The PDK used here is ASAP7 with modified .lib files: the timing, capacitance and power values were changed, while the .lef, .gds and wire RC files are unchanged. All results below are for the modified .lib, and differ from what the original PDK gives.

[src/rtl/mem_port_arbiter_if.sv]
// Bus bundle between the pipeline requesters, the arbiter and the shared memory.
// The slave view belongs to the arbiter; the master view is the surrounding pipeline and memory.
interface mem_port_arbiter_if #(
   parameter int ADDR_W = 32,
   parameter int DATA_W = 32
);
   logic              if_req;
   logic [ADDR_W-1:0] if_addr;
   logic [DATA_W-1:0] if_rdata;
   logic              if_ack;
   logic              mem_req;
   logic              mem_we;
   logic [ADDR_W-1:0] mem_addr;
   logic [DATA_W-1:0] mem_wdata;
   logic [DATA_W-1:0] mem_rdata;
   logic              mem_ack;
   logic              ram_req;
   logic              ram_we;
   logic [ADDR_W-1:0] ram_addr;
   logic [DATA_W-1:0] ram_wdata;
   logic [DATA_W-1:0] ram_rdata;
   logic              ram_ready;
   logic              stall;

   modport slave (
      input  if_req, if_addr, mem_req, mem_we, mem_addr, mem_wdata, ram_rdata, ram_ready,
      output if_rdata, if_ack, mem_rdata, mem_ack, ram_req, ram_we, ram_addr, ram_wdata, stall
   );

   modport master (
      output if_req, if_addr, mem_req, mem_we, mem_addr, mem_wdata, ram_rdata, ram_ready,
      input  if_rdata, if_ack, mem_rdata, mem_ack, ram_req, ram_we, ram_addr, ram_wdata, stall
   );
endinterface

[src/rtl/mem_port_arbiter.sv]
// Shares one variable-latency single-port memory between instruction fetch and the MEM stage.
// MEM has fixed priority; fetch is forced through after STARVE_LIMIT consecutive MEM grants.
module mem_port_arbiter #(
   parameter int ADDR_W       = 32,
   parameter int DATA_W       = 32,
   parameter int STARVE_LIMIT = 4
) (
   input  logic              clk,
   input  logic              rst_n,
   mem_port_arbiter_if.slave bus
);
   typedef enum logic [1:0] {IDLE, BUSY_MEM, BUSY_IF, DONE} state_t;

   state_t            state_reg;
   logic              ram_req_reg;
   logic              ram_we_reg;
   logic [ADDR_W-1:0] ram_addr_reg;
   logic [DATA_W-1:0] ram_wdata_reg;
   logic [DATA_W-1:0] if_rdata_reg;
   logic [DATA_W-1:0] mem_rdata_reg;
   logic              if_ack_reg;
   logic              mem_ack_reg;
   logic [3:0]        starve_cnt_reg;

   logic if_live;
   logic mem_live;
   logic mem_wins;

   // A requester whose ack is showing is finishing, not asking again.
   assign if_live  = bus.if_req & ~if_ack_reg;
   assign mem_live = bus.mem_req & ~mem_ack_reg;
   assign mem_wins = mem_live & (~if_live | (starve_cnt_reg < 4'(STARVE_LIMIT)));

   assign bus.ram_req   = ram_req_reg;
   assign bus.ram_we    = ram_we_reg;
   assign bus.ram_addr  = ram_addr_reg;
   assign bus.ram_wdata = ram_wdata_reg;
   assign bus.if_rdata  = if_rdata_reg;
   assign bus.mem_rdata = mem_rdata_reg;
   assign bus.if_ack    = if_ack_reg;
   assign bus.mem_ack   = mem_ack_reg;
   assign bus.stall     = if_live | mem_live;

   always_ff @(posedge clk or negedge rst_n) begin
      if (!rst_n) begin
         state_reg      <= IDLE;
         ram_req_reg    <= 1'b0;
         ram_we_reg     <= 1'b0;
         ram_addr_reg   <= '0;
         ram_wdata_reg  <= '0;
         if_rdata_reg   <= '0;
         mem_rdata_reg  <= '0;
         if_ack_reg     <= 1'b0;
         mem_ack_reg    <= 1'b0;
         starve_cnt_reg <= '0;
      end else begin
         case (state_reg)
            IDLE: begin
               if (mem_wins) begin
                  state_reg     <= BUSY_MEM;
                  ram_req_reg   <= 1'b1;
                  ram_we_reg    <= bus.mem_we;
                  ram_addr_reg  <= bus.mem_addr;
                  ram_wdata_reg <= bus.mem_wdata;
                  // mem_wins with fetch waiting implies count < limit, so this saturates at the limit
                  starve_cnt_reg <= if_live ? starve_cnt_reg + 4'd1 : 4'd0;
               end else if (if_live) begin
                  state_reg      <= BUSY_IF;
                  ram_req_reg    <= 1'b1;
                  ram_we_reg     <= 1'b0;
                  ram_addr_reg   <= bus.if_addr;
                  ram_wdata_reg  <= '0;
                  starve_cnt_reg <= '0;
               end
            end
            BUSY_MEM: begin
               if (bus.ram_ready) begin
                  state_reg   <= DONE;
                  ram_req_reg <= 1'b0;
                  ram_we_reg  <= 1'b0;
                  mem_ack_reg <= 1'b1;
                  if (!ram_we_reg) begin
                     mem_rdata_reg <= bus.ram_rdata;
                  end
               end
            end
            BUSY_IF: begin
               if (bus.ram_ready) begin
                  state_reg    <= DONE;
                  ram_req_reg  <= 1'b0;
                  ram_we_reg   <= 1'b0;
                  if_ack_reg   <= 1'b1;
                  if_rdata_reg <= bus.ram_rdata;
               end
            end
            DONE: begin
               state_reg   <= IDLE;
               if_ack_reg  <= 1'b0;
               mem_ack_reg <= 1'b0;
            end
            default: begin
               state_reg <= IDLE;
            end
         endcase
      end
   end
endmodule
[src/flat_wrapper.sv]
// flat-port wrapper written by rule: the top's interface ports become plain ports
module mem_port_arbiter_flat 
#(
   parameter int ADDR_W       = 32,
   parameter int DATA_W       = 32,
   parameter int STARVE_LIMIT = 4
)
  (clk, rst_n, bus_if_req, bus_if_addr, bus_mem_req, bus_mem_we, bus_mem_addr, bus_mem_wdata, bus_ram_rdata, bus_ram_ready, bus_if_rdata, bus_if_ack, bus_mem_rdata, bus_mem_ack, bus_ram_req, bus_ram_we, bus_ram_addr, bus_ram_wdata, bus_stall);
  mem_port_arbiter_if #(.ADDR_W(ADDR_W), .DATA_W(DATA_W)) bus_i ();
  input  logic clk;
  input  logic rst_n;
  input wire logic [$bits(bus_i.if_req)-1:0] bus_if_req;
  input wire logic [$bits(bus_i.if_addr)-1:0] bus_if_addr;
  input wire logic [$bits(bus_i.mem_req)-1:0] bus_mem_req;
  input wire logic [$bits(bus_i.mem_we)-1:0] bus_mem_we;
  input wire logic [$bits(bus_i.mem_addr)-1:0] bus_mem_addr;
  input wire logic [$bits(bus_i.mem_wdata)-1:0] bus_mem_wdata;
  input wire logic [$bits(bus_i.ram_rdata)-1:0] bus_ram_rdata;
  input wire logic [$bits(bus_i.ram_ready)-1:0] bus_ram_ready;
  output wire logic [$bits(bus_i.if_rdata)-1:0] bus_if_rdata;
  output wire logic [$bits(bus_i.if_ack)-1:0] bus_if_ack;
  output wire logic [$bits(bus_i.mem_rdata)-1:0] bus_mem_rdata;
  output wire logic [$bits(bus_i.mem_ack)-1:0] bus_mem_ack;
  output wire logic [$bits(bus_i.ram_req)-1:0] bus_ram_req;
  output wire logic [$bits(bus_i.ram_we)-1:0] bus_ram_we;
  output wire logic [$bits(bus_i.ram_addr)-1:0] bus_ram_addr;
  output wire logic [$bits(bus_i.ram_wdata)-1:0] bus_ram_wdata;
  output wire logic [$bits(bus_i.stall)-1:0] bus_stall;
  assign bus_i.if_req = bus_if_req;
  assign bus_i.if_addr = bus_if_addr;
  assign bus_i.mem_req = bus_mem_req;
  assign bus_i.mem_we = bus_mem_we;
  assign bus_i.mem_addr = bus_mem_addr;
  assign bus_i.mem_wdata = bus_mem_wdata;
  assign bus_i.ram_rdata = bus_ram_rdata;
  assign bus_i.ram_ready = bus_ram_ready;
  assign bus_if_rdata = bus_i.if_rdata;
  assign bus_if_ack = bus_i.if_ack;
  assign bus_mem_rdata = bus_i.mem_rdata;
  assign bus_mem_ack = bus_i.mem_ack;
  assign bus_ram_req = bus_i.ram_req;
  assign bus_ram_we = bus_i.ram_we;
  assign bus_ram_addr = bus_i.ram_addr;
  assign bus_ram_wdata = bus_i.ram_wdata;
  assign bus_stall = bus_i.stall;
  mem_port_arbiter #(.ADDR_W(ADDR_W), .DATA_W(DATA_W), .STARVE_LIMIT(STARVE_LIMIT)) u_core (.clk(clk), .rst_n(rst_n), .bus(bus_i));
endmodule
[config.mk]
export PLATFORM = asap7
export DESIGN_NAME = mem_port_arbiter_flat
export DESIGN_NICKNAME = d
export VERILOG_FILES = /design/src/rtl/mem_port_arbiter_if.sv /design/src/rtl/mem_port_arbiter.sv /design/src/flat_wrapper.sv
export SDC_FILE = /design/constraint.sdc
export NUM_CORES = 1
export LEC_CHECK = 0
export BUFFER_PORTS_ARGS = -buffer_cell BUFx2_ASAP7_75t_R
export CAP_MARGIN = 25
export CELL_PAD_IN_SITES_DETAIL_PLACEMENT = 1
export CELL_PAD_IN_SITES_GLOBAL_PLACEMENT = 1
export CORE_MARGIN = 2
export CORE_UTILIZATION = 44
export CORNER = WC
export CTS_BUF_LIST = BUFx4_ASAP7_75t_R
export DETAILED_ROUTE_END_ITERATION = 16
export PLACE_DENSITY = 0.93
export SKIP_CTS_REPAIR_TIMING = 1
export SLEW_MARGIN = 10
export SYNTH_ARGS = -nofsm -noshare
export SYNTH_HDL_FRONTEND = slang
export SYNTH_SLANG_ARGS = --single-unit
export WC_NLDM_LIB_FILES = /design/modified/asap7sc7p5t_AO_RVT_SS_nldm_211120.lib /design/modified/asap7sc7p5t_INVBUF_RVT_SS_nldm_220122.lib /design/modified/asap7sc7p5t_OA_RVT_SS_nldm_211120.lib /design/modified/asap7sc7p5t_SIMPLE_RVT_SS_nldm_211120.lib /design/modified/asap7sc7p5t_SEQ_RVT_SS_nldm_220123.lib
[constraint.sdc]
# times in ps, capacitances in fF
create_clock -name clk -period 535 [get_ports clk]
set_input_delay 80.25 -clock clk [delete_from_list [all_inputs] [get_ports clk]]
set_output_delay 80.25 -clock clk [all_outputs]
set_load 1 [all_outputs]
[asap7_excerpts/config.mk]
# Excerpt of asap7/config.mk
# A value set with ?= is a default, which the design's own settings replace.
export DONT_USE_CELLS          = *x1p*_ASAP7* *xp*_ASAP7*
export DONT_USE_CELLS          += SDF* ICG*
export PLACE_DENSITY ?= 0.60
export MIN_ROUTING_LAYER       ?= M2
export MIN_CLK_ROUTING_LAYER   ?= M4
export MAX_ROUTING_LAYER       ?= M7
[asap7_excerpts/tech.lef]
# Excerpt of asap7/lef/asap7_tech_1x_201209.lef
LAYER M1
  TYPE ROUTING ;
  DIRECTION VERTICAL ;
  PITCH 0.036 ;
  WIDTH 0.018 ;
END M1
LAYER M2
  TYPE ROUTING ;
  DIRECTION HORIZONTAL ;
  WIDTH 0.018 ;
  PITCH 0.045 0.036 ;
END M2
LAYER M3
  TYPE ROUTING ;
  DIRECTION VERTICAL ;
  PITCH 0.036 ;
  WIDTH 0.018 ;
END M3
LAYER M4
  TYPE ROUTING ;
  DIRECTION HORIZONTAL ;
  PITCH 0.048 ;
  WIDTH 0.024 ;
END M4
LAYER M5
  TYPE ROUTING ;
  DIRECTION VERTICAL ;
  PITCH 0.048 ;
  WIDTH 0.024 ;
END M5
LAYER M6
  TYPE ROUTING ;
  DIRECTION HORIZONTAL ;
  PITCH 0.064 ;
  WIDTH 0.032 ;
END M6
LAYER M7
  TYPE ROUTING ;
  DIRECTION VERTICAL ;
  PITCH 0.064 ;
  WIDTH 0.032 ;
  TYPE ROUTING ;
  DIRECTION VERTICAL ;
END M7
# Excerpt of asap7/lef/asap7sc7p5t_28_R_1x_220121a.lef
SITE asap7sc7p5t
  CLASS CORE ;
  SIZE 0.054 BY 0.270 ;
END asap7sc7p5t
[asap7_excerpts/setRC.tcl]
# Excerpt of asap7/setRC.tcl
# Resistance in kohm and capacitance in fF, per um of wire. Final timing uses extracted values instead.
set_layer_rc -layer M2 -resistance 4.62311E-02 -capacitance 1.84542E-01
set_layer_rc -layer M3 -resistance 3.63251E-02 -capacitance 1.53955E-01
set_layer_rc -layer M4 -resistance 2.03083E-02 -capacitance 1.89434E-01
set_layer_rc -layer M5 -resistance 1.93005E-02 -capacitance 1.71593E-01
set_layer_rc -layer M6 -resistance 1.18619E-02 -capacitance 1.76146E-01
set_layer_rc -layer M7 -resistance 1.25311E-02 -capacitance 1.47030E-01
set_wire_rc -signal -resistance 3.23151E-02 -capacitance 1.73323E-01
set_wire_rc -clock -resistance 5.13971E-02 -capacitance 1.44549E-01
[asap7_excerpts/modified/cells.lib]
/* modified .lib: these are not the original PDK's values */
/* Excerpt of the modified library that the flow read. Cells: for some kinds of gate, the type with
   the most instances after synthesis of run 1. It also covers part of the worst setup path after
   synthesis of run 1. Delay tables are given for some arcs of that path, cut to the rows and
   columns near its slews and loads. Of an arc's conditions, only those that set its delay on the
   path are kept. Further tables are examples, with their first few index points only. All files
   have the units and conditions of the first. Other cells, attributes and tables are omitted. */
/* /design/modified/asap7sc7p5t_AO_RVT_SS_nldm_211120.lib (modified) */
library (asap7sc7p5t_AO_RVT_SS_nldm_211120) {
  delay_model : table_lookup;
  capacitive_load_unit (1,ff);
  leakage_power_unit : "1pW";
  time_unit : "1ps";
  voltage_unit : "1V";
  input_threshold_pct_fall : 50;
  input_threshold_pct_rise : 50;
  nom_voltage : 0.63;
  output_threshold_pct_fall : 50;
  output_threshold_pct_rise : 50;
  slew_lower_threshold_pct_fall : 10;
  slew_lower_threshold_pct_rise : 10;
  slew_upper_threshold_pct_fall : 90;
  slew_upper_threshold_pct_rise : 90;
  lu_table_template (delay_template_7x7_x1) {
    variable_1 : input_net_transition;
    variable_2 : total_output_net_capacitance;
  }
  power_lut_template (power_template_7x7_x1) {
    variable_1 : input_transition_time;
    variable_2 : total_output_net_capacitance;
  }
  cell (AO21x1_ASAP7_75t_R) {
    area : 0.08748;
    leakage_power () {
      value : 893.519;
    }
    pin (Y) {
      direction : output;
      function : "(A1 * A2) + (B)";
      internal_power () {
        related_pin : "B";
        when : "(!A1 * !A2)";
        rise_power (power_template_7x7_x1) {
          index_1 ("5, 10");
          index_2 ("0.72, 1.44");
          values ( \
            "0.0776134, 0.0801594", \
            "0.0753652, 0.0780098" \
          );
        }
      }
    }
    pin (A1) {
      direction : input;
      capacitance : 0.4682;
    }
    pin (A2) {
      direction : input;
      capacitance : 0.480709;
    }
    pin (B) {
      direction : input;
      capacitance : 0.481518;
    }
  }
  cell (AO22x2_ASAP7_75t_R) {
    area : 0.1458;
    pin (Y) {
      direction : output;
      function : "(A1 * A2) + (B1 * B2)";
      timing () {
        related_pin : "A2";
        timing_sense : positive_unate;
        timing_type : combinational;
        when : "(A1 * !B1 * B2)";
        cell_rise (delay_template_7x7_x1) {
          index_1 ("20, 40");
          index_2 ("1.44, 2.88");
          values ( \
            "28.9995, 33.7234", \
            "34.4048, 39.1255" \
          );
        }
      }
    }
    pin (A1) {
      direction : input;
      capacitance : 0.428459;
    }
    pin (A2) {
      direction : input;
      capacitance : 0.470277;
    }
    pin (B1) {
      direction : input;
      capacitance : 0.458928;
    }
    pin (B2) {
      direction : input;
      capacitance : 0.494595;
    }
  }
}
/* /design/modified/asap7sc7p5t_INVBUF_RVT_SS_nldm_220122.lib (modified) */
library (asap7sc7p5t_INVBUF_RVT_SS_nldm_211120) {
  lu_table_template (delay_template_7x7_x1) {
    variable_1 : input_net_transition;
    variable_2 : total_output_net_capacitance;
  }
  power_lut_template (power_template_7x7_x1) {
    variable_1 : input_transition_time;
    variable_2 : total_output_net_capacitance;
  }
  cell (BUFx2_ASAP7_75t_R) {
    area : 0.0729;
    leakage_power () {
      value : 1093.82;
    }
    pin (Y) {
      direction : output;
      function : "A";
      timing () {
        related_pin : "A";
        timing_sense : positive_unate;
        timing_type : combinational;
        cell_rise (delay_template_7x7_x1) {
          index_1 ("20, 40, 80");
          index_2 ("1.44, 2.88, 5.76, 11.52");
          values ( \
            "20.33, 23.9159, 30.4911, 43.2004", \
            "24.9574, 28.5572, 35.1386, 47.7908", \
            "31.8876, 35.5888, 42.2564, 54.9979" \
          );
        }
      }
    }
    pin (A) {
      direction : input;
      capacitance : 0.390005;
    }
  }
  cell (INVx1_ASAP7_75t_R) {
    area : 0.04374;
    leakage_power () {
      value : 424.295;
    }
    pin (Y) {
      direction : output;
      function : "!A";
      timing () {
        related_pin : "A";
        timing_sense : negative_unate;
        timing_type : combinational;
        cell_rise (delay_template_7x7_x1) {
          index_1 ("5, 10");
          index_2 ("0.72, 1.44");
          values ( \
            "9.93603, 14.6233", \
            "11.7055, 16.4251" \
          );
        }
      }
      internal_power () {
        related_pin : "A";
        rise_power (power_template_7x7_x1) {
          index_1 ("5, 10, 20");
          index_2 ("0.72, 1.44");
          values ( \
            "0.111219, 0.112936", \
            "0.10804, 0.110487", \
            "0.104397, 0.106089" \
          );
        }
      }
    }
    pin (A) {
      direction : input;
      capacitance : 0.44565;
    }
  }
}
/* /design/modified/asap7sc7p5t_OA_RVT_SS_nldm_211120.lib (modified) */
library (asap7sc7p5t_OA_RVT_SS_nldm_211120) {
  lu_table_template (delay_template_7x7_x1) {
    variable_1 : input_net_transition;
    variable_2 : total_output_net_capacitance;
  }
  cell (OA22x2_ASAP7_75t_R) {
    area : 0.1458;
    leakage_power () {
      value : 1789.1;
    }
    pin (Y) {
      direction : output;
      function : "(A1 * B1) + (A1 * B2) + (A2 * B1) + (A2 * B2)";
      timing () {
        related_pin : "A1";
        timing_sense : positive_unate;
        timing_type : combinational;
        cell_rise (delay_template_7x7_x1) {
          index_1 ("5, 10, 20");
          index_2 ("1.44, 2.88");
          values ( \
            "33.4944, 39.6742", \
            "35.1228, 41.3266", \
            "38.7249, 44.916" \
          );
        }
      }
    }
    pin (A1) {
      direction : input;
      capacitance : 0.540895;
    }
    pin (A2) {
      direction : input;
      capacitance : 0.581715;
    }
    pin (B1) {
      direction : input;
      capacitance : 0.493003;
    }
    pin (B2) {
      direction : input;
      capacitance : 0.549274;
    }
  }
}
/* /design/modified/asap7sc7p5t_SIMPLE_RVT_SS_nldm_211120.lib (modified) */
library (asap7sc7p5t_SIMPLE_RVT_SS_nldm_211120) {
  lu_table_template (delay_template_7x7_x1) {
    variable_1 : input_net_transition;
    variable_2 : total_output_net_capacitance;
  }
  cell (AND2x2_ASAP7_75t_R) {
    area : 0.08748;
    leakage_power () {
      value : 1806.77;
    }
    pin (Y) {
      direction : output;
      function : "(A * B)";
      timing () {
        related_pin : "A";
        timing_sense : positive_unate;
        timing_type : combinational;
        cell_rise (delay_template_7x7_x1) {
          index_1 ("5, 10, 20");
          index_2 ("1.44, 2.88");
          values ( \
            "18.4155, 22.1081", \
            "19.3435, 23.0342", \
            "21.0484, 24.7276" \
          );
        }
      }
    }
    pin (A) {
      direction : input;
      capacitance : 0.469871;
    }
    pin (B) {
      direction : input;
      capacitance : 0.514907;
    }
  }
  cell (NAND2x1_ASAP7_75t_R) {
    area : 0.08748;
    leakage_power () {
      value : 764.925;
    }
    pin (Y) {
      direction : output;
      function : "(!A) + (!B)";
    }
    pin (A) {
      direction : input;
      capacitance : 0.91565;
    }
    pin (B) {
      direction : input;
      capacitance : 0.9152;
    }
  }
  cell (NAND3x2_ASAP7_75t_R) {
    area : 0.2916;
    pin (Y) {
      direction : output;
      function : "(!A) + (!B) + (!C)";
      timing () {
        related_pin : "C";
        timing_sense : negative_unate;
        timing_type : combinational;
        cell_rise (delay_template_7x7_x1) {
          index_1 ("5, 10, 20");
          index_2 ("1.44, 2.88");
          values ( \
            "14.179, 17.5337", \
            "15.2814, 18.6699", \
            "17.6562, 21.0943" \
          );
        }
      }
    }
    pin (A) {
      direction : input;
      capacitance : 2.44257;
    }
    pin (B) {
      direction : input;
      capacitance : 2.38518;
    }
    pin (C) {
      direction : input;
      capacitance : 2.18421;
    }
  }
  cell (NOR2x1_ASAP7_75t_R) {
    area : 0.08748;
    leakage_power () {
      value : 649.214;
    }
    pin (Y) {
      direction : output;
      function : "(!A * !B)";
      timing () {
        related_pin : "A";
        timing_sense : negative_unate;
        timing_type : combinational;
        cell_rise (delay_template_7x7_x1) {
          index_1 ("5, 10");
          index_2 ("0.72, 1.44, 2.88");
          values ( \
            "15.3392, 20.4543, 30.5729", \
            "17.1345, 22.2875, 32.4477" \
          );
        }
      }
    }
    pin (A) {
      direction : input;
      capacitance : 1.01542;
    }
    pin (B) {
      direction : input;
      capacitance : 1.03211;
    }
  }
  cell (OR2x2_ASAP7_75t_R) {
    area : 0.08748;
    leakage_power () {
      value : 1668.63;
    }
    pin (Y) {
      direction : output;
      function : "(A) + (B)";
      timing () {
        related_pin : "A";
        timing_sense : positive_unate;
        timing_type : combinational;
        cell_rise (delay_template_7x7_x1) {
          index_1 ("5, 10, 20");
          index_2 ("1.44, 2.88");
          values ( \
            "21.9989, 26.4737", \
            "23.5869, 28.0575", \
            "26.5959, 31.0549" \
          );
        }
      }
    }
    pin (A) {
      direction : input;
      capacitance : 0.439922;
    }
    pin (B) {
      direction : input;
      capacitance : 0.452744;
    }
  }
  cell (TIEHIx1_ASAP7_75t_R) {
    area : 0.04374;
    leakage_power () {
      value : 0.56426;
    }
    pin (H) {
      direction : output;
      function : "1";
    }
  }
}
/* /design/modified/asap7sc7p5t_SEQ_RVT_SS_nldm_220123.lib (modified) */
library (asap7sc7p5t_SEQ_RVT_SS_nldm_220123) {
  lu_table_template (delay_template_7x7) {
    variable_1 : input_net_transition;
    variable_2 : total_output_net_capacitance;
  }
  power_lut_template (passive_power_template_7x1) {
    variable_1 : input_transition_time;
  }
  cell (DFFASRHQNx1_ASAP7_75t_R) {
    area : 0.37908;
    leakage_power () {
      value : 3964.35;
    }
    pin (QN) {
      direction : output;
      function : "IQN";
      timing () {
        related_pin : "CLK";
        timing_sense : non_unate;
        timing_type : rising_edge;
        cell_fall (delay_template_7x7) {
          index_1 ("5, 10, 20");
          index_2 ("1.44, 2.88, 5.76");
          values ( \
            "92.3894, 107.011, 128.177", \
            "94.2981, 108.922, 130.075", \
            "98.0866, 112.716, 133.877" \
          );
        }
      }
    }
    pin (CLK) {
      direction : input;
      capacitance : 0.438322;
      internal_power () {
        when : "(!D * !RESETN * !SETN * !QN)";
        rise_power (passive_power_template_7x1) {
          index_1 ("5, 10, 20");
          values ( \
            "0.210145, 0.208589, 0.206124" \
          );
        }
      }
    }
    pin (D) {
      direction : input;
      capacitance : 0.533089;
    }
    pin (RESETN) {
      direction : input;
      capacitance : 0.711065;
    }
    pin (SETN) {
      direction : input;
      capacitance : 1.03667;
    }
    ff (IQN,IQNN) {
      clear : "!SETN";
      clocked_on : "CLK";
      next_state : "!D";
      preset : "!RESETN";
    }
  }
}
Results with the modified .lib:
The excerpt's cells in the synthesized netlist of run 1
{ "synth_cell_usage": {"columns": ["cell_type", "count", "area_um2"], "rows": [
  ["DFFASRHQNx1", 137, 51.934],
  ["INVx1", 136, 5.949],
  ["AO21x1", 102, 8.923],
  ["NOR2x1", 64, 5.599],
  ["AND2x2", 35, 3.062],
  ["OA22x2", 33, 4.811],
  ["AO22x2", 31, 4.520],
  ["BUFx2", 14, 1.021],
  ["NAND2x1", 3, 0.262],
  ["NAND3x2", 1, 0.292],
  ["OR2x2", 1, 0.087],
  ["TIEHIx1", 1, 0.044],
  ["types not in the excerpt (15)", 41, 5.555],
  ["all cells", 599, 92.058]
]} }

Slew, load and delay along the worst setup path after synthesis of run 1
Ideal clock, no wire load.
{ "synth_path_start": {"kind": "flip-flop to flip-flop", "launch_clock_arrival_ps": 0.0} }
{ "synth_arcs": {"columns": ["cell_type", "arc", "edge_in_out", "input_slew_ps", "load_fF", "arc_delay_ps", "out_arrival_ps"], "rows": [
  ["DFFASRHQNx1", "CLK to QN", "rise to fall", 0.0, 2.27, 98.9, 98.9],
  ["AO22x2", "B2 to Y", "fall to fall", 55.2, 0.86, 39.9, 138.7],
  ["BUFx6f", "A to Y", "fall to fall", 12.6, 4.07, 18.8, 157.5],
  ["NAND3x2", "C to Y", "fall to rise", 9.7, 2.46, 17.6, 175.1],
  ["BUFx2", "A to Y", "rise to rise", 25.1, 4.12, 27.9, 203.0],
  ["BUFx2", "A to Y", "rise to rise", 23.9, 4.67, 28.9, 231.9],
  ["AO22x2", "A2 to Y", "rise to rise", 26.4, 0.53, 27.8, 259.7]
]} }
{ "synth_capture": {"t_arrival_ps": 259.7, "required_time_ps": 500.7, "slack_ps": 241.0} }

Results with the modified .lib:
==> results of run 1 <==
[layout make-up]
cell class	instances	area, um2	share of cell area [%]
tie	137	5.99	4.93
inverter	136	5.95	4.89
clock inverter	14	2.87	2.36
clock buffer	17	1.74	1.43
timing repair buffer	277	20.7	17.0
sequential	137	51.9	42.7
multi-input combinational	286	29.4	24.2
tap	104	3.03	2.49
[critical path: cells and delay by family, from the launching register on]
family	cells	cell delay, ps
buf+inv	2	88
compound gates	1	28
flops	1	145
simple gates	1	86
[how the worst max path moves through the flow]
| stage | from | end | slack (ps) | cells after the start |
|---|---|---|---|---|
| 6_report | u_core.state_reg[0]$_DFFE_PN0P_ | u_core.bus.mem_rdata[13]$_DFFE_PN0P_ | 149 | 4 |
| 5_1_grt | u_core.state_reg[0]$_DFFE_PN0P_ | u_core.bus.mem_rdata[10]$_DFFE_PN0P_ | 139 | 5 |
| 4_1_cts | u_core.state_reg[0]$_DFFE_PN0P_ | u_core.bus.mem_rdata[13]$_DFFE_PN0P_ | 153 | 4 |
| 3_5_place_dp | u_core.state_reg[0]$_DFFE_PN0P_ | u_core.bus.mem_rdata[15]$_DFFE_PN0P_ | 156 | 4 |
| 3_3_place_gp | u_core.state_reg[0]$_DFFE_PN0P_ | u_core.bus.mem_rdata[12]$_DFFE_PN0P_ | 166 | 4 |
| 2_1_floorplan | u_core.bus.if_ack$_DFFE_PN0P_ | u_core.bus.ram_wdata[10]$_DFFE_PN0P_ | 241 | 6 |
[kinds of logic after synthesis]
| kind of cell | count (synthesis) | synth area share, % |
|---|---|---|
| AO/OA/AOI/OAI | 176 | 21.2 |
| buffers and inverters | 175 | 11.6 |
| flip-flops | 137 | 56.4 |
| AND/OR/NAND/NOR | 110 | 10.8 |
| other | 1 | 0.0475 |
[cell usage after synthesis]
cell type / n / share of area (%)
AND2x2: 35 / 3.3
AND2x4: 1 / 0.16
AND3x1: 2 / 0.19
AND4x1: 1 / 0.11
AND5x1: 1 / 0.13
AO21x1: 102 / 9.7
AO22x1: 2 / 0.29
AO22x2: 31 / 4.9
AO32x1: 1 / 0.13
AOI21x1: 1 / 0.13
BUFx12f: 6 / 1.7
BUFx2: 14 / 1.1
BUFx3: 9 / 0.86
BUFx4f: 4 / 0.51
BUFx6f: 6 / 0.95
DFFASRHQNx1: 137 / 56
INVx1: 136 / 6.5
NAND2x1: 3 / 0.29
NAND3x2: 1 / 0.32
NOR2x1: 64 / 6.1
OA21x2: 2 / 0.22
OA22x2: 33 / 5.2
OAI21x1: 2 / 0.25
OAI22x1: 2 / 0.32
OR2x2: 1 / 0.095
OR3x1: 1 / 0.095
TIEHIx1: 1 / 0.048
[where the power goes]
part,total [uW],switching (uW),leakage [uW],internal (uW)
logic,511,241,0.429,270
registers,461,62.5,0.314,399
clock network,146,94.0,0.0308,52.0
[metal layers]
metal	vias to the layer above	GRT usage [%]
M1	2534	-
M2	3642	16.7
M3	517	16.9
M4	167	6.56
M5	0	4.85
M6	0	0
M7	-	0
[per-stage QoR]
stage          area [um2]  setup WS [ps]
2_1_floorplan        98.0            241
3_3_place_gp          117            166
3_5_place_dp          117            156
4_1_cts               122            153
5_1_grt               122            139
6_report              122            149
==> summary.md, run 1 <==
| Metric | Value |
|---|---|
| IO Pins | `267` |
| Total clock sinks | `137` |
| Average cell area after synthesis | `0.154 um2` |
| CTS Buffer Depth | `2` |
| Worst-Margin Slew | `256 ps` |
| Die width | `18.5 um` |
| Antenna-violating nets left | `0` |
| Final min period | `386 ps` |
| Final Hold Vio Count | `0` |
| Area Overhead vs Synth | `32.2%` |
| Largest net degree at the start of global routing | `83` |
| Tcrit/Tclk final | `72.1%` |
| Reg2reg end | `u_core.bus.mem_rdata[13]$_DFFE_PN0P_` |
| Post-Syn Instances | `599` |
| DRC viols | `0` |
| Min-Delay Path Class | `in2reg` |
| Max Cap Violations | `0` |
| Total power | `1120 uW` |
| CP startpoint kind | `register` |
| CP Capture Type | `register` |
| Vias in the first global route | `6,863` |
| Slew HR | `20.1%` |
| Max incr delay on CP | `145 ps` |
| CORE AREA | `202 um2` |
| Crit-path max FO | `21` |
| Vias post-DR | `6,860` |
| Status | `complete, no violations` |
| Distinct cells, synth | `27` |
| Placed cell count | `1,077` |
| Fill cells | `1,529` |
| Post-layout nets | `1,126` |
| Drt total wl | `2610 um` |
| Most frequent cells in the layout | `BUFx2, INVx1, DFFASRHQNx1, TIEHIx1, AO21x1` |
| Routability Congestion | `0.569` |
| Hpwl dp | `2050 um` |
| Final core utilization | `60.3%` |
| Ys Warns | `1` |
| Average wire per standard cell | `2.35 um` |
| Port buffer count | `266` |
| WL M2 | `816 um` |
| Final setup vio count | `0` |
| Total CTS buffers | `17` |
| Flip-flop and latch count after synthesis | `137` |
| Clk root buf | `BUFx4` |
| Die height | `18.5 um` |
| CP Class | `reg2reg` |
| Worst path arrival time | `422 ps` |
| Hold path startpoint | `bus_mem_wdata[9]` |
| Row cnt | `52` |
| Register area share after synthesis | `56.4%` |
| First-pass GRT wire length | `3870 um` |
| Peak supply drop | `0.00245 V` |
| M3 wire len | `1160 um` |
| Iteration-0 DRC Markers | `136` |
| Min Hold Slack | `23.4 ps` |
| TritonCTS clock tree | `built` |
| Unrepaired setup endpoints after global routing | `false` |
| PwrDens | `9190 mW/mm2` |
| Die area | `341 um2` |
| Uppermost routed layer | `M5` |
| Skew-Pair Late Insertion Delay | `67 ps` |
| WP data required | `571 ps` |
| GRT overflow | `0` |
| Final-report max-slew violation count | `0` |
| Skew final | `5.27 ps` |
| Most common cell after layout, fill and taps aside | `BUFx2` |
| Share of layout cells above drive strength 1 | `40.9%` |
| Reg-to-reg setup timing slack | `149 ps` |
| Clock-pin slew on the worst setup and hold paths | `27 ps` |
| Reg-to-reg startpoint | `u_core.state_reg[0]$_DFFE_PN0P_` |
| Syn Std Cell Area | `92.1 um2` |
| Initial Util | `45.6%` |
| Vias per std cell | `6.19` |
| R2R cell count | `4` |
| Global Route Usage Sum | `9.05%` |
| M4 routed wirelength | `406 um` |
| Static leakage | `0.774 uW` |
| Post-Layout Cell Count | `1,108` |
| Setup tns final | `0 ps` |
| WHS Endpoint | `u_core.bus.ram_wdata[9]$_DFFE_PN0P_` |
| Worst hold path depth | `2` |
| Worst-path cell chain | `INVx1 -> AND4x1 -> BUFx6f -> AO21x1` |
| Htree depth | `4` |
| N_diodes | `0` |
| DRT Pass-1 Iters | `3` |
| Max frequency | `2590 MHz` |
| Crit-path slowest cell | `DFFASRHQNx1` |
No activity file was read; power rests on OpenSTA's default activity.
==> run 2: changes to the inputs <==
--- a/config.mk
+++ b/config.mk
@@ -10,11 +10,11 @@
 export CELL_PAD_IN_SITES_DETAIL_PLACEMENT = 1
 export CELL_PAD_IN_SITES_GLOBAL_PLACEMENT = 1
 export CORE_MARGIN = 2
-export CORE_UTILIZATION = 44
+export CORE_UTILIZATION = 41
 export CORNER = WC
 export CTS_BUF_LIST = BUFx4_ASAP7_75t_R
 export DETAILED_ROUTE_END_ITERATION = 16
-export PLACE_DENSITY = 0.93
+export PLACE_DENSITY = 0.88
 export SKIP_CTS_REPAIR_TIMING = 1
 export SLEW_MARGIN = 10
 export SYNTH_ARGS = -nofsm -noshare
==> constraint.sdc (replaced) <==
# times in ps, capacitances in fF
create_clock -name clk -period 360 [get_ports clk]
set_input_delay 54 -clock clk [delete_from_list [all_inputs] [get_ports clk]]
set_output_delay 54 -clock clk [all_outputs]
set_load 1 [all_outputs]
Results with the modified .lib:
==> run 2 against run 1 <==
  * Clock power rose by 49%
  * Setup slack worse by 110 ps
  * Die area increased by 5.7%
  * Routed wire length increased by 8.0%
  * Cell area increased by 4.4%
  * Sequential cell count unchanged
  * Via count up 6.7%
  * Sequential power grew 47%
  * Utilization fell by 1.9 points
  * Worst hold slack got worse by 21 ps
  * Final cell count is 7.3% higher
  * Largest cell class unchanged
==> summary.md, run 2 (synthesized netlist as in run 1, its figures left out) <==
| Metric | Value |
|---|---|
| Final min period | `320 ps (-65.1 ps)` |
| GR Layer Usage M3 | `15.9% (-0.99 points)` |
| Largest net degree at the start of global routing | `55 (-34%)` |
| Average wire per standard cell | `2.37 um (+0.63%)` |
| Busiest grt layer | `M2` |
| Clock-pin slew on the worst setup and hold paths | `27 ps (about the same)` |
| Tcrit/Tclk final | `89.0% (+17 points)` |
| Unrepaired setup endpoints after global routing | `false` |
| Static leakage | `0.822 uW (+6.2%)` |
| Share of layout cells above drive strength 1 | `45.2% (+4.3 points)` |
| Clk root buf | `BUFx4` |
| First-pass GRT wire length | `3910 um (+0.83%)` |
| Most frequent cells in the layout | `BUFx2, DFFASRHQNx1, TIEHIx1, INVx1, AO21x1` |
| Most frequent CP cell | `AO22x2` |
| Final Hold Vio Count | `0 (unchanged)` |
| M3 wire len | `1330 um (+15%)` |
| Worst-Margin Slew | `160 ps (-95.2 ps)` |
| Status | `complete, no violations` |
| DRC viols | `0 (unchanged)` |
| Vias post-DR | `7,317 (+6.7%)` |
| Port buffer count | `266 (unchanged)` |
| Global Route Usage Sum | `8.65% (-0.40 points)` |
| Crit-path max FO | `29 (+38%)` |
| Worst-path cell chain | `AO22x2 -> NAND3x2 -> BUFx3 -> AO22x2` |
| GR M2 Demand/Resource | `16.2% (-0.50 points)` |
| Fin area | `127 um2 (+4.4%)` |
| Die height | `19.0 um (+2.8%)` |
| M4 routed wirelength | `446 um (+9.9%)` |
| Vias per std cell | `6.15 (-0.60%)` |
| CP Class | `reg2reg` |
| Final setup vio count | `0 (unchanged)` |
| WP data required | `397 ps (-174 ps)` |
| TritonCTS clock tree | `built` |
| GRT overflow | `0 (unchanged)` |
| Routability Congestion | `0.562 (-1.2%)` |
| Worst path bufs/invs | `1 (-1)` |
| IO Pins | `267 (unchanged)` |
| Skew-Pair Late Insertion Delay | `68 ps (about the same)` |
| Drt total wl | `2810 um (+8.0%)` |
| CTS Buffer Depth | `2 (unchanged)` |
| Setup tns final | `0 ps (unchanged)` |
| Min-Delay Path Class | `in2async` |
| Peak supply drop | `0.00352 V (+44%)` |
| Row cnt | `54 (+3.8%)` |
| Area Overhead vs Synth | `38.0%` |
| Fill cells | `1,639 (+7.2%)` |
| Htree depth | `4 (unchanged)` |
| Max Cap Violations | `0 (unchanged)` |
| Final-report max-slew violation count | `0 (unchanged)` |
| Slew HR | `49.9% (+30 points)` |
| Worst path arrival time | `358 ps (-64 ps)` |
| PwrDens | `13,300 mW/mm2 (+45%)` |
| DRT Pass-1 Iters | `4 (+1)` |
| WL M2 | `890 um (+9.1%)` |
| Die width | `19.0 um (+2.8%)` |
| Total CTS buffers | `17 (unchanged)` |
| Vias in the first global route | `6,752 (-1.6%)` |
| CP Capture Type | `register` |
| Cell area after placement | `118 um2 (+0.92%)` |
| Post-layout nets | `1,202 (+6.7%)` |
| Iteration-0 DRC Markers | `230 (+69%)` |
| CORE AREA | `217 um2 (+7.7%)` |
| Max frequency | `3120 MHz (+20%)` |
| Top Family by Delay on Critical Path | `flip-flops` |
| Die area | `360 um2 (+5.7%)` |
| Skew final | `5.68 ps (+0.408 ps)` |
| N_diodes | `0 (unchanged)` |
| Hpwl dp | `2090 um (+1.7%)` |
| CP startpoint kind | `register` |
| Antenna-violating nets left | `0 (unchanged)` |
| Total clock sinks | `137 (unchanged)` |
| M4 Usage GRT | `6.99% (+0.43 points)` |
| Most common cell after layout, fill and taps aside | `BUFx2` |
| Crit-path slowest cell | `DFFASRHQNx1` |
| Initial Util | `42.4% (-3.3 points)` |
| Max incr delay on CP | `112 ps (-33 ps)` |
| Min Hold Slack | `2.36 ps (-21.1 ps)` |
==> run 2: cell count changes in the layout (fill, tap and decap cells not counted), moves of 3 or more <==
cell / previous run / this run
INVx3: 0 / 5
BUFx3: 5 / 11
BUFx6f: 6 / 9
BUFx2: 265 / 332
INVx4: 6 / 2
INVx5: 0 / 4
CKINVDCx5p33: 5 / 1
==> run 2: power breakdown <==
| group | switching (uW) | leakage, uW | internal, uW |
|---|---|---|---|
| Combinational | 383 | 0.477 | 415 |
| Clock | 139 | 0.0311 | 77.5 |
| Sequential | 83.9 | 0.314 | 592 |
| Total | 606 | 0.822 | 1080 |
==> run 2: final timing paths <==
| path | startpoint | slack [ps] | cells after the start | end |
|---|---|---|---|---|
| setup reg to reg | u_core.bus.if_ack$_DFFE_PN0P_ | 40 | 4 | u_core.bus.ram_wdata[27]$_DFFE_PN0P_ |
| max in group asynchronous | rst_n | 241 | 3 | u_core.bus.ram_addr[0]$_DFFE_PN0P_ |
| min in group clk | bus_mem_wdata[16] | 14 | 3 | u_core.bus.ram_wdata[16]$_DFFE_PN0P_ |
| hold reg to reg | u_core.starve_cnt_reg[1]$_DFFE_PN0P_ | 92 | 1 | u_core.starve_cnt_reg[2]$_DFFE_PN0P_ |
| setup / recovery | u_core.bus.if_ack$_DFFE_PN0P_ | 40 | 4 | u_core.bus.ram_wdata[27]$_DFFE_PN0P_ |
| hold / removal | rst_n | 2 | 2 | u_core.bus.if_rdata[24]$_DFFE_PN0P_ |
==> run 2: layout make-up <==
type                            count  area [um2]  area share, %
Multi-Input combinational cell    286        29.4           23.1
Sequential cell                   137        51.9           40.9
Clock buffer                       17        1.74           1.37
Tie cell                          137        5.99           4.72
Clock inverter                     15        2.29           1.80
Timing Repair Buffer              353        26.6           20.9
Inverter                          136        5.95           4.68
Tap cell                          108        3.15           2.48
==> run 2: routing by layer <==
metal | share of wire (%) | vias to the layer above
M4 | 16 | 141
M3 | 47 | 575
M1 | - | 2687
M5 | 5.2 | 0
M6 | 0 | 0
M7 | 0 | -
M2 | 32 | 3914
==> run 2: per-stage QoR <==
step                      worst slack, ps  util, %  total power, uW  instances
after floorplan                      66.0        -             1230        735
after global placement               50.1     54.4             1460       1090
after detailed placement             46.6     54.4             1470       1090
after CTS                            42.5     56.2             1690       1122
after global routing                 33.4     58.5             1760       1189
final                                39.6     58.5             1690       1189
==> run 3: changes to the inputs <==
--- a/config.mk
+++ b/config.mk
@@ -13,7 +13,9 @@
 export CORE_UTILIZATION = 41
 export CORNER = WC
 export CTS_BUF_LIST = BUFx4_ASAP7_75t_R
+export CTS_CLUSTER_DIAMETER = 50
 export DETAILED_ROUTE_END_ITERATION = 16
+export MAX_ROUTING_LAYER = M5
 export PLACE_DENSITY = 0.88
 export SKIP_CTS_REPAIR_TIMING = 1
 export SLEW_MARGIN = 10
Results with the modified .lib:
==> run 3 against run 2 <==
  * Routed wire length down 2.1%
  * Critical endpoint is now u_core.bus.ram_addr[8]$_DFFE_PN0P_
  * Fmax up 0.20%
  * Register-to-register slack about the same
  * Critical path type unchanged
  * Setup slack better by 0.63 ps
  * Highest routed layer unchanged
  * Global-route usage up 2.6 points
==> summary.md, run 3 (synthesized netlist as in run 1, its figures left out) <==
| Metric | Value |
|---|---|
| Status | `complete, no violations` |
| Crit-path max FO | `15 (-48%)` |
| PwrDens | `13,300 mW/mm2 (-0.16%)` |
| Busiest grt layer | `M2` |
| Largest net degree at the start of global routing | `55 (unchanged)` |
| Reg-to-reg setup timing slack | `40 ps (about the same)` |
| Max frequency | `3130 MHz (+0.20%)` |
| Most common cell after layout, fill and taps aside | `BUFx2` |
| Total clock sinks | `137 (unchanged)` |
| Worst-Margin Slew | `139 ps (-21.9 ps)` |
| CORE AREA | `217 um2 (unchanged)` |
| Max incr delay on CP | `113 ps (+2 ps)` |
| GRT overflow | `0 (unchanged)` |
| Vias post-DR | `7,204 (-1.5%)` |
| Final setup vio count | `0 (unchanged)` |
| DRC viols | `0 (unchanged)` |
| Area Overhead vs Synth | `37.9% (about the same)` |
| Skew-Pair Late Insertion Delay | `67 ps (about the same)` |
| Row cnt | `54 (unchanged)` |
| CTS Buffer Depth | `2 (unchanged)` |
| Total power | `1690 uW (-0.24%)` |
| Setup tns final | `0 ps (unchanged)` |
| CP Class | `reg2reg` |
| Hpwl dp | `2080 um (-0.47%)` |
| Post-layout nets | `1,200 (-0.17%)` |
| Iteration-0 DRC Markers | `113 (-51%)` |
| Total CTS buffers | `17 (unchanged)` |
| Placed cell count | `1,089 (-0.092%)` |
| Die area | `360 um2 (unchanged)` |
| TritonCTS clock tree | `built` |
| R2R cell count | `5 (+1)` |
| N_diodes | `0 (unchanged)` |
| Final Hold Vio Count | `0 (unchanged)` |
| Final min period | `320 ps (-0.629 ps)` |
| Die height | `19.0 um (unchanged)` |
| Max Cap Violations | `0 (unchanged)` |
| First-pass GRT wire length | `3890 um (-0.41%)` |
| Crit-path slowest cell | `DFFASRHQNx1` |
| Drt total wl | `2760 um (-2.1%)` |
| M4 Usage GRT | `6.43% (-0.57 points)` |
| Routability Congestion | `0.622 (+11%)` |
| Clock-pin slew on the worst setup and hold paths | `27 ps (about the same)` |
| Worst-path cell chain | `AO22x2 -> NAND3x2 -> BUFx3 -> AO21x1 -> OA22x2` |
| Antenna-violating nets left | `0 (unchanged)` |
| WP data required | `397 ps (about the same)` |
| Tcrit/Tclk final | `88.8% (-0.17 points)` |
| Most frequent cells in the layout | `BUFx2, DFFASRHQNx1, TIEHIx1, INVx1, AO21x1` |
| Vias in the first global route | `6,801 (+0.73%)` |
| Min-Delay Path Class | `in2async` |
| Vias per std cell | `6.07 (-1.4%)` |
| Htree depth | `4 (unchanged)` |
| Clk root buf | `BUFx4` |
| DRT Pass-1 Iters | `4 (unchanged)` |
| Unrepaired setup endpoints after global routing | `false` |
| Share of layout cells above drive strength 1 | `45.1% (-0.10 points)` |
| Reg-to-reg startpoint | `u_core.bus.if_ack$_DFFE_PN0P_` |
| Global Route Usage Sum | `11.2% (+2.6 points)` |
| Peak supply drop | `0.00374 V (+6.3%)` |
| GR M2 Demand/Resource | `16.6% (+0.41 points)` |
| Slew HR | `56.7% (+6.8 points)` |
| CP Capture Type | `register` |
| Skew final | `4.48 ps (-1.20 ps)` |
| Static leakage | `0.821 uW (-0.11%)` |
| Average wire per standard cell | `2.32 um (-1.9%)` |
| GR Layer Usage M3 | `15.8% (-0.090 points)` |
| Die width | `19.0 um (unchanged)` |
| Post-Layout Cell Count | `1,187 (-0.17%)` |
| Final-report max-slew violation count | `0 (unchanged)` |
| Reg2reg end | `u_core.bus.ram_addr[8]$_DFFE_PN0P_` |
| IO Pins | `267 (unchanged)` |
| CP startpoint kind | `register` |
| Initial Util | `42.4% (unchanged)` |
| Port buffer count | `266 (unchanged)` |
| Worst path arrival time | `357 ps (about the same)` |
[run 3: layout make-up]
class                   instances  area, um2
fillers                      1604       90.4
flip-flops and latches        137       51.9
multi-input cells             286       29.4
repair buffers                351       26.5
tie cells                     137       5.99
inverters                     136       5.95
well taps                     108       3.15
clock inverters                15       2.29
clock buffers                  17       1.74
[run 3: metrics by stage]
| stage | hold slack, ps | utilization (%) | area (um2) | setup WS [ps] |
|---|---|---|---|---|
| 2_1_floorplan | 24.9 | - | 98.0 | 66.0 |
| 3_3_place_gp | 73.3 | 54.3 | 118 | 50.5 |
| 3_5_place_dp | 73.8 | 54.3 | 118 | 43.5 |
| 4_1_cts | -5.80 | 56.2 | 122 | 42.8 |
| 5_1_grt | 6.42 | 58.4 | 127 | 33.5 |
| 6_report | 9.57 | 58.4 | 127 | 40.2 |
[run 3: worst max-delay path by stage]
stage / startpoint / end / depth (start not counted)
2_1_floorplan: u_core.bus.if_ack$_DFFE_PN0P_ / u_core.bus.ram_wdata[10]$_DFFE_PN0P_ / 6
6_report: u_core.bus.if_ack$_DFFE_PN0P_ / u_core.bus.ram_addr[8]$_DFFE_PN0P_ / 5
3_3_place_gp: u_core.bus.if_ack$_DFFE_PN0P_ / u_core.bus.ram_addr[15]$_DFFE_PN0P_ / 5
3_5_place_dp: u_core.bus.if_ack$_DFFE_PN0P_ / u_core.bus.ram_addr[15]$_DFFE_PN0P_ / 5
5_1_grt: u_core.bus.if_ack$_DFFE_PN0P_ / u_core.bus.ram_addr[27]$_DFFE_PN0P_ / 5
4_1_cts: u_core.bus.if_ack$_DFFE_PN0P_ / u_core.bus.ram_addr[27]$_DFFE_PN0P_ / 5
[run 3: metal layers]
metal	share of wire (%)	up-vias	wire, um
M7	0	-	0
M6	0	0	0
M5	5.8	0	161
M4	16	138	429
M3	47	541	1280
M2	32	3842	879
M1	-	2683	-
[run 3: critical path, delay by kind of cell (launching register included)]
kind	cells	cell delay [ps]
buffers and inverters	1	37
DFF	1	113
and+or+nand+nor	1	31
AOI/OAI and AO/OA	3	106
[run 3: power breakdown]
part / switching (uW) / internal (uW)
Sequential: 83.9 / 592
Combinational: 381 / 415
Clock: 137 / 77.3
